--- config.mk ---
export PLATFORM = asap7
export DESIGN_NAME = pipeline_hazard_ctrl_flat
export DESIGN_NICKNAME = d
export VERILOG_FILES = /design/src/rtl/pipeline_hazard_ctrl_if.sv /design/src/rtl/pipeline_hazard_ctrl.sv /design/src/flat_wrapper.sv
export SDC_FILE = /design/constraint.sdc
export NUM_CORES = 1
export LEC_CHECK = 0
export BUFFER_PORTS_ARGS = -buffer_cell BUFx2_ASAP7_75t_R
export CAP_MARGIN = 20
export CORE_MARGIN = 0.5
export CORE_UTILIZATION = 61
export CORNER = TC
export CTS_BUF_LIST = BUFx8_ASAP7_75t_R
export CTS_CLUSTER_SIZE = 8
export DETAILED_ROUTE_END_ITERATION = 12
export GPL_TIMING_DRIVEN = 0
export HOLD_SLACK_MARGIN = 6.0
export PLACE_DENSITY_LB_ADDON = 0.3
export SLEW_MARGIN = 5
export SYNTH_ARGS = -nofsm -noshare
export SYNTH_HDL_FRONTEND = slang
export SYNTH_SLANG_ARGS = --single-unit
--- constraint.sdc ---
# times in ps, capacitances in fF
create_clock -name clk -period 930 [get_ports clk]
set_clock_uncertainty 10 [all_clocks]
set_input_delay 46.5 -clock clk [delete_from_list [all_inputs] [get_ports clk]]
set_output_delay 46.5 -clock clk [all_outputs]
set_load 0.5 [all_outputs]
--- src/rtl/pipeline_hazard_ctrl_if.sv ---
// Pipeline hazard controller bus.
// Carries the pipeline-side status (memory request/response, ID source
// registers, EX destination/load/redirect) into the controller. It carries the
// register load/flush strobes, the gated memory strobes and the perf counters
// back out.
//   master : pipeline side (drives status, receives controls)
//   slave  : controller side
interface pipeline_hazard_ctrl_if #(
  parameter int CNT_W = 32
);
  logic             imem_read;
  logic             imem_resp;
  logic             dmem_req;
  logic             dmem_resp;
  logic [4:0]       id_rs1;
  logic [4:0]       id_rs2;
  logic             id_uses_rs1;
  logic             id_uses_rs2;
  logic [4:0]       ex_rd;
  logic             ex_mem_read;
  logic             ex_br_taken;

  logic             pc_load;
  logic             if_id_load;
  logic             id_ex_load;
  logic             ex_mem_load;
  logic             mem_wb_load;
  logic             if_id_flush;
  logic             id_ex_flush;
  logic             imem_read_en;
  logic             dmem_req_en;
  logic [CNT_W-1:0] stall_cnt;
  logic [CNT_W-1:0] bubble_cnt;
  logic [CNT_W-1:0] flush_cnt;

  modport master (
    output imem_read, imem_resp, dmem_req, dmem_resp,
           id_rs1, id_rs2, id_uses_rs1, id_uses_rs2,
           ex_rd, ex_mem_read, ex_br_taken,
    input  pc_load, if_id_load, id_ex_load, ex_mem_load, mem_wb_load,
           if_id_flush, id_ex_flush, imem_read_en, dmem_req_en,
           stall_cnt, bubble_cnt, flush_cnt
  );

  modport slave (
    input  imem_read, imem_resp, dmem_req, dmem_resp,
           id_rs1, id_rs2, id_uses_rs1, id_uses_rs2,
           ex_rd, ex_mem_read, ex_br_taken,
    output pc_load, if_id_load, id_ex_load, ex_mem_load, mem_wb_load,
           if_id_flush, id_ex_flush, imem_read_en, dmem_req_en,
           stall_cnt, bubble_cnt, flush_cnt
  );
endinterface

--- src/rtl/pipeline_hazard_ctrl.sv ---
// Central sequencer for PC, IF/ID, ID/EX, EX/MEM and MEM/WB.
// It handles the following hazards, listed from highest priority to lowest:
//   1. Memory stall: the whole pipe freezes while an imem/dmem access is outstanding.
//   2. EX redirect: IF/ID and ID/EX are squashed.
//   3. Load-use: one bubble goes into ID/EX while PC and IF/ID hold.
// Memory strobes are gated so that an access that already completed during
// a stall is not re-issued while the other memory is still outstanding.
// Ports:
//   clk, rst  clock and synchronous active-high reset
//   bus       pipeline_hazard_ctrl_if.slave (status in; loads, flushes,
//             gated strobes and saturating perf counters out)
module pipeline_hazard_ctrl #(
  parameter int CNT_W = 32
) (
  input  logic                    clk,
  input  logic                    rst,
  pipeline_hazard_ctrl_if.slave   bus
);

  typedef enum logic {RUN, WAIT} state_t;

  state_t           state_q, state_d;
  logic             imem_done_q, dmem_done_q;
  logic             pend_i, pend_d, mstall, lu;
  logic             case_br, case_lu;
  logic [CNT_W-1:0] stall_q, bubble_q, flush_q;

  // A response arriving this cycle satisfies its request now, which gives
  // a release with no added latency.
  assign pend_i = bus.imem_read & ~imem_done_q & ~bus.imem_resp;
  assign pend_d = bus.dmem_req  & ~dmem_done_q & ~bus.dmem_resp;
  assign mstall = pend_i | pend_d;

  assign lu = bus.ex_mem_read & (bus.ex_rd != 5'd0) &
              ((bus.id_uses_rs1 & (bus.id_rs1 == bus.ex_rd)) |
               (bus.id_uses_rs2 & (bus.id_rs2 == bus.ex_rd)));

  assign case_br = ~rst & ~mstall & bus.ex_br_taken;
  assign case_lu = ~rst & ~mstall & ~bus.ex_br_taken & lu;

  always_ff @(posedge clk) begin
    if (rst) state_q <= RUN;
    else     state_q <= state_d;
  end

  always_comb begin
    state_d         = state_q;
    bus.pc_load     = 1'b0;
    bus.if_id_load  = 1'b0;
    bus.id_ex_load  = 1'b0;
    bus.ex_mem_load = 1'b0;
    bus.mem_wb_load = 1'b0;
    bus.if_id_flush = 1'b0;
    bus.id_ex_flush = 1'b0;

    case (state_q)
      RUN:     if (mstall)  state_d = WAIT;
      WAIT:    if (!mstall) state_d = RUN;
      default: state_d = RUN;
    endcase

    if (!rst && !mstall) begin
      bus.pc_load     = 1'b1;
      bus.if_id_load  = 1'b1;
      bus.id_ex_load  = 1'b1;
      bus.ex_mem_load = 1'b1;
      bus.mem_wb_load = 1'b1;
      if (bus.ex_br_taken) begin
        bus.if_id_flush = 1'b1;
        bus.id_ex_flush = 1'b1;
      end else if (lu) begin
        // Hold the dependent instruction in ID and send a bubble to EX.
        bus.pc_load     = 1'b0;
        bus.if_id_load  = 1'b0;
        bus.id_ex_flush = 1'b1;
      end
    end
  end

  // The done flags remember which side already completed in the current stall.
  always_ff @(posedge clk) begin
    if (rst || !mstall) begin
      imem_done_q <= 1'b0;
      dmem_done_q <= 1'b0;
    end else begin
      if (bus.imem_resp) imem_done_q <= 1'b1;
      if (bus.dmem_resp) dmem_done_q <= 1'b1;
    end
  end

  assign bus.imem_read_en = ~rst & bus.imem_read & ~imem_done_q;
  assign bus.dmem_req_en  = ~rst & bus.dmem_req  & ~dmem_done_q;

  // The counters saturate at all-ones.
  always_ff @(posedge clk) begin
    if (rst) begin
      stall_q  <= '0;
      bubble_q <= '0;
      flush_q  <= '0;
    end else begin
      if (mstall  && !(&stall_q))  stall_q  <= stall_q  + 1'b1;
      if (case_lu && !(&bubble_q)) bubble_q <= bubble_q + 1'b1;
      if (case_br && !(&flush_q))  flush_q  <= flush_q  + 1'b1;
    end
  end

  assign bus.stall_cnt  = stall_q;
  assign bus.bubble_cnt = bubble_q;
  assign bus.flush_cnt  = flush_q;

endmodule

--- src/flat_wrapper.sv ---
// flat-port wrapper written by rule: the top's interface ports become plain ports
module pipeline_hazard_ctrl_flat 
#(
  parameter int CNT_W = 32
)
  (clk, rst, bus_imem_read, bus_imem_resp, bus_dmem_req, bus_dmem_resp, bus_id_rs1, bus_id_rs2, bus_id_uses_rs1, bus_id_uses_rs2, bus_ex_rd, bus_ex_mem_read, bus_ex_br_taken, bus_pc_load, bus_if_id_load, bus_id_ex_load, bus_ex_mem_load, bus_mem_wb_load, bus_if_id_flush, bus_id_ex_flush, bus_imem_read_en, bus_dmem_req_en, bus_stall_cnt, bus_bubble_cnt, bus_flush_cnt);
  pipeline_hazard_ctrl_if #(.CNT_W(CNT_W)) bus_i ();
  input  logic clk;
  input  logic rst;
  input wire logic [$bits(bus_i.imem_read)-1:0] bus_imem_read;
  input wire logic [$bits(bus_i.imem_resp)-1:0] bus_imem_resp;
  input wire logic [$bits(bus_i.dmem_req)-1:0] bus_dmem_req;
  input wire logic [$bits(bus_i.dmem_resp)-1:0] bus_dmem_resp;
  input wire logic [$bits(bus_i.id_rs1)-1:0] bus_id_rs1;
  input wire logic [$bits(bus_i.id_rs2)-1:0] bus_id_rs2;
  input wire logic [$bits(bus_i.id_uses_rs1)-1:0] bus_id_uses_rs1;
  input wire logic [$bits(bus_i.id_uses_rs2)-1:0] bus_id_uses_rs2;
  input wire logic [$bits(bus_i.ex_rd)-1:0] bus_ex_rd;
  input wire logic [$bits(bus_i.ex_mem_read)-1:0] bus_ex_mem_read;
  input wire logic [$bits(bus_i.ex_br_taken)-1:0] bus_ex_br_taken;
  output wire logic [$bits(bus_i.pc_load)-1:0] bus_pc_load;
  output wire logic [$bits(bus_i.if_id_load)-1:0] bus_if_id_load;
  output wire logic [$bits(bus_i.id_ex_load)-1:0] bus_id_ex_load;
  output wire logic [$bits(bus_i.ex_mem_load)-1:0] bus_ex_mem_load;
  output wire logic [$bits(bus_i.mem_wb_load)-1:0] bus_mem_wb_load;
  output wire logic [$bits(bus_i.if_id_flush)-1:0] bus_if_id_flush;
  output wire logic [$bits(bus_i.id_ex_flush)-1:0] bus_id_ex_flush;
  output wire logic [$bits(bus_i.imem_read_en)-1:0] bus_imem_read_en;
  output wire logic [$bits(bus_i.dmem_req_en)-1:0] bus_dmem_req_en;
  output wire logic [$bits(bus_i.stall_cnt)-1:0] bus_stall_cnt;
  output wire logic [$bits(bus_i.bubble_cnt)-1:0] bus_bubble_cnt;
  output wire logic [$bits(bus_i.flush_cnt)-1:0] bus_flush_cnt;
  assign bus_i.imem_read = bus_imem_read;
  assign bus_i.imem_resp = bus_imem_resp;
  assign bus_i.dmem_req = bus_dmem_req;
  assign bus_i.dmem_resp = bus_dmem_resp;
  assign bus_i.id_rs1 = bus_id_rs1;
  assign bus_i.id_rs2 = bus_id_rs2;
  assign bus_i.id_uses_rs1 = bus_id_uses_rs1;
  assign bus_i.id_uses_rs2 = bus_id_uses_rs2;
  assign bus_i.ex_rd = bus_ex_rd;
  assign bus_i.ex_mem_read = bus_ex_mem_read;
  assign bus_i.ex_br_taken = bus_ex_br_taken;
  assign bus_pc_load = bus_i.pc_load;
  assign bus_if_id_load = bus_i.if_id_load;
  assign bus_id_ex_load = bus_i.id_ex_load;
  assign bus_ex_mem_load = bus_i.ex_mem_load;
  assign bus_mem_wb_load = bus_i.mem_wb_load;
  assign bus_if_id_flush = bus_i.if_id_flush;
  assign bus_id_ex_flush = bus_i.id_ex_flush;
  assign bus_imem_read_en = bus_i.imem_read_en;
  assign bus_dmem_req_en = bus_i.dmem_req_en;
  assign bus_stall_cnt = bus_i.stall_cnt;
  assign bus_bubble_cnt = bus_i.bubble_cnt;
  assign bus_flush_cnt = bus_i.flush_cnt;
  pipeline_hazard_ctrl #(.CNT_W(CNT_W)) u_core (.clk(clk), .rst(rst), .bus(bus_i));
endmodule
== Word level (Yosys, flattened, before mapping) ==
Index checks and enable logic that the tools add are counted.
Storage, ports and cells
  memories: 0
  bits in registers: 98
  output and inout bits: 105
  bits in writable memories: 0
  bits in latches: 0
  memory bits (read-only): 0
Cells by class
  div/mod/pow operators: 0
  $add $sub $neg: 3
  reductions and logical operators: 14
  equal/unequal tests: 2
  bitwise gates (word level): 25
  magnitude comparators: 0
  $mul: 0
  mux-type cells: 9
  shift-type cells: 0
Operators with widths (count)
  $add 32x1->32 const B: 3
  $reduce_and 32->1: 3
  $and 1x1->1: 16
  $eq 5x5->1: 2
  $mux 1: 9
  $not 1->1: 7
  $logic_not 1->1: 5
  $reduce_bool 5->1: 1
  $logic_and 1x1->1: 4
  $or 1x1->1: 2
  $logic_or 1x1->1: 1

== Depth between registers and ports, before layout ==
  word-level depth: 9
  gate-level depth with buffers: 8
  depth with buffers taken out: 6

== Least setup slack after synthesis ==
No wires, ideal clock.
  path kind: register -> register
  from: register u_core.bubble_q[1], in the netlist u_core.bus.bubble_cnt[1]
  to: register u_core.bubble_q[15], in the netlist u_core.bus.bubble_cnt[15]
  clock period less this slack: 364.0 ps
  path buffers: 2
  slack: 566.0 ps
  library setup time: 20.2 ps
  data arrival time: 333.9 ps
  cell stages (with the launch flop): 9
  cell sequence: DFFHQNx1 > OR4x1 > OR3x1 > BUFx6f > OR5x2 > BUFx6f > OA21x2 > NAND3x1 > AND3x2
On the way
  word-level cells in the longest chain between the ends: 3
  elaborated cells between the ends (all ways): 4
  those cells by class: add/sub: 1; reduce/logical: 3
RTL lines
  start, declared: line pipeline_hazard_ctrl.sv:26  | logic [CNT_W-1:0] stall_q, bubble_q, flush_q;
  start signal, assigned: line pipeline_hazard_ctrl.sv:102  | if (case_lu && !(&bubble_q)) bubble_q <= bubble_q + 1'b1;
  parallel branches: the longest is 3 deep, another holds $add 32x1->32
Parallel ways; which one is timed is not known.
A chain may end at the register's enable or synchronous reset.

== Worst setup path after layout ==
Same ends and word-level chain as after synthesis.

==> results.md <==
* Starting Density at a little over 60%
* Num rows at 41
* Core Footprint at about 120 um2
* Fin Setup TNS at 0 ps
* Area Overhead vs Synth at 17.73%
* First-pass iteration count of the detailed router at 4
* Root Buffer: BUFx8
* TritonCTS clock tree: done
* Max Slew Vio Count at 0
* Avg Cell Area, Syn at 0.1221 um2
* CTS Buf Count at 9
* DR WL/cell at approximately 1.9 um
* WL M3 at about 800 um
* Final ANT Viol Nets at 0
* Crit. End Element: flop
* Pint at around 170 uW
* Most frequent cells in the layout: BUFx2, INVx1, DFFHQNx1
* Setup crit start: u_core.bus.bubble_cnt[1]
* Clock transition at path regs at approximately 17 ps
* Hpwl dp at around 1200 um
* Net Count, Synth at 652
* Cells after Synth at roughly 630
* VDD IR max at around 2.0 mV
* Post-CTS setup buffers at 0
* Die area at between 100 and 150 um2
* Final setup vio count at 0
* DR vias at 6209
* Vias in the first global route at between 5000 and 6000
* Layout cell share with drive strength beyond 1 at a little over a third
* # diodes at 0
* RSZ-0062 raised after global routing: no
* Yosys warnings at 1
* Die W at 12.20 um
* CTS H-tree depth at 3
* M2 wire length at ~560 um
* Switch share at 21.59%
* M4 routed WL at roughly 150 um
* Power share of the clock group at about a third
* Worst-margin pin slew at 75.83 ps
* Crit path kind: reg2reg
* Post-cts resize count at 0
* Top-level I/O count at 130
* GR Overflow Total at 0
* Part of the cycle the worst path needs at around two fifths
* Switching pwr at between 40 and 50 uW
* Predominant post-synthesis flop cell: DFFHQNx1
* Crit path DAT at around 420 ps
* GPL Wtd Cong at between 0.5 and 0.6
* Commonest non-fill, non-tap cell in the layout: BUFx2
* Yosys reg bits at 98
* Final nets at slightly below 800
* Hold Fails Final Rpt at 0
* Hold Path Origin: bus_dmem_resp
* Worst slew margin at between 70% and 80%
* Clock Path Buffers at 2
* Ys async rst share at 0%
* Outcome: finished clean
* Synth Cell Area at 76.55 um2
* Critical Path Start Type: flop
* Req. time, crit path at 964 ps
* Initial DRC count at roughly 150
* Minimum setup slack after placement at between 500 and 600 ps
* Total track usage at 13.15%
* PortBufs at about 130
* Later-pin clock latency in the skew report at roughly 55 ps
* Hold/Removal Path Class: in2reg
* Setup ws final at 548.0 ps
* Tmin final at about 380 ps
* Worst-path fanout max at 10
* Peak Freq at about 2600 MHz
* Sequential power share at 58.2%
* Final WL at 1586 um
* CTS sink cnt at 98
* Vias per std cell at ~7.3
* Hold_buf cts at 0
* Logic pwr share at ~7.0%
* P per Cell Area at 2405 mW/mm2
* Reg2reg start: u_core.bus.bubble_cnt[1]
* Yosys cell types at 35
* Seq/Total Area, Yosys at 37.33%
* Maxcap violations at 0
* Power Total at 216.7 uW
* Leakage power at 0.08620 uW
* First-pass GRT wire length at 2571 um
* Largest net degree at the start of global routing at 14
* Residual DRC at 0
* Die Y at roughly 12 um
## critical path, stage by stage, from the launching register on
cell,delay (ps)
DFFHQNx1,69
OR4x1,56
OR3x1,36
BUFx6f,23
OR5x2,60
BUFx6f,29
OA21x2,30
NAND3x1,23
AND3x2,32
## path summary, 6_finish.rpt
| path | endpoint | slack [ps] | cells past startpoint |
|---|---|---|---|
| hold / removal | u_core.dmem_done_q | 8 | 2 |
| setup / recovery | u_core.bus.bubble_cnt[15] | 548 | 8 |
| hold reg to reg | u_core.bus.bubble_cnt[31] | 47 | 1 |
| setup reg to reg | u_core.bus.bubble_cnt[15] | 548 | 8 |
## stage by stage
stage | util [%] | hold WS [ps] | instance area (um2) | cells
global placement | 71.68 | 46.16 | 88.27 | 837
finish | 73.18 | 8.404 | 90.12 | 849
global route | 73.18 | 6.362 | 90.12 | 849
detailed placement | 71.68 | 46.71 | 88.27 | 837
floorplan | - | 44.26 | 76.55 | 627
CTS | 73.18 | 7.147 | 90.12 | 849
## routing by layer
| metal | GRT usage [%] | up-vias | part of all wire (%) |
|---|---|---|---|
| M1 | - | 2437 | - |
| M2 | 28.81 | 3240 | 35 |
| M3 | 27.40 | 424 | 51 |
| M4 | 2.651 | 108 | 9.4 |
| M5 | 5.361 | 0 | 4.8 |
| M6 | 0 | 0 | 0 |
| M7 | 0 | - | 0 |
## Yosys cell counts, types with 2 or more instances
cell,number,area (um2)
AND2x2,17,1.487
AND3x1,42,3.674
AND4x1,8,0.8165
AND5x1,5,0.5832
AO21x1,25,2.187
AO32x1,3,0.3499
AOI211x1,10,1.750
AOI21x1,14,1.633
BUFx2,27,1.968
BUFx3,2,0.1750
BUFx6f,2,0.2916
DFFHQNx1,98,28.58
INVx1,113,4.943
NAND2x1,26,2.274
NOR2x1,16,1.400
NOR3x1,5,0.8019
OA211x2,18,2.100
OA21x2,17,1.735
OA31x2,4,0.8748
OAI21x1,21,2.449
OAI22x1,2,0.2916
OR2x2,21,1.837
OR3x1,51,4.461
OR4x1,37,3.776
OR4x2,2,0.2333
OR5x1,15,1.750
XNOR2x2,18,2.887
## power groups by stage
stage | registers [uW] | clock network (uW) | logic, uW
2_1_floorplan | 130 | 0 | 10.1
3_3_place_gp | 130 | 0 | 15.0
3_5_place_dp | 131 | 0 | 15.2
4_1_cts | 126 | 76.2 | 15.2
5_1_grt | 126 | 79.8 | 15.9
6_report | 126 | 75.4 | 15.3
## cells by family (layout without fill, tap and decap cells)
family                    count (synthesis)  in the layout  synth area share (%)
and+or+nand+nor                         248            248                 30.69
buffers and inverters                   145            285                 9.790
AOI/OAI and AO/OA                       118            118                 18.42
DFF                                      98             98                 37.33
xor gates and xnor gates                 18             18                 3.771
## state kept, by name (all words and copies together) (netlist names)
name and cells:
u_core.imem_done_q 1, u_core.dmem_done_q 1, u_core.bus.stall_cnt 32, u_core.bus.flush_cnt 32, u_core.bus.bubble_cnt 32
## layout make-up
class | count | area [um2]
multi-input combinational | 384 | 40.47
fill | 638 | 33.02
sequential | 98 | 28.58
timing repair buffer | 128 | 9.331
inverter | 113 | 4.943
buffer | 32 | 2.552
tap | 82 | 2.391
clock buffer | 10 | 1.750
clock inverter | 2 | 0.1021
Power figures use the tool's default switching activity.
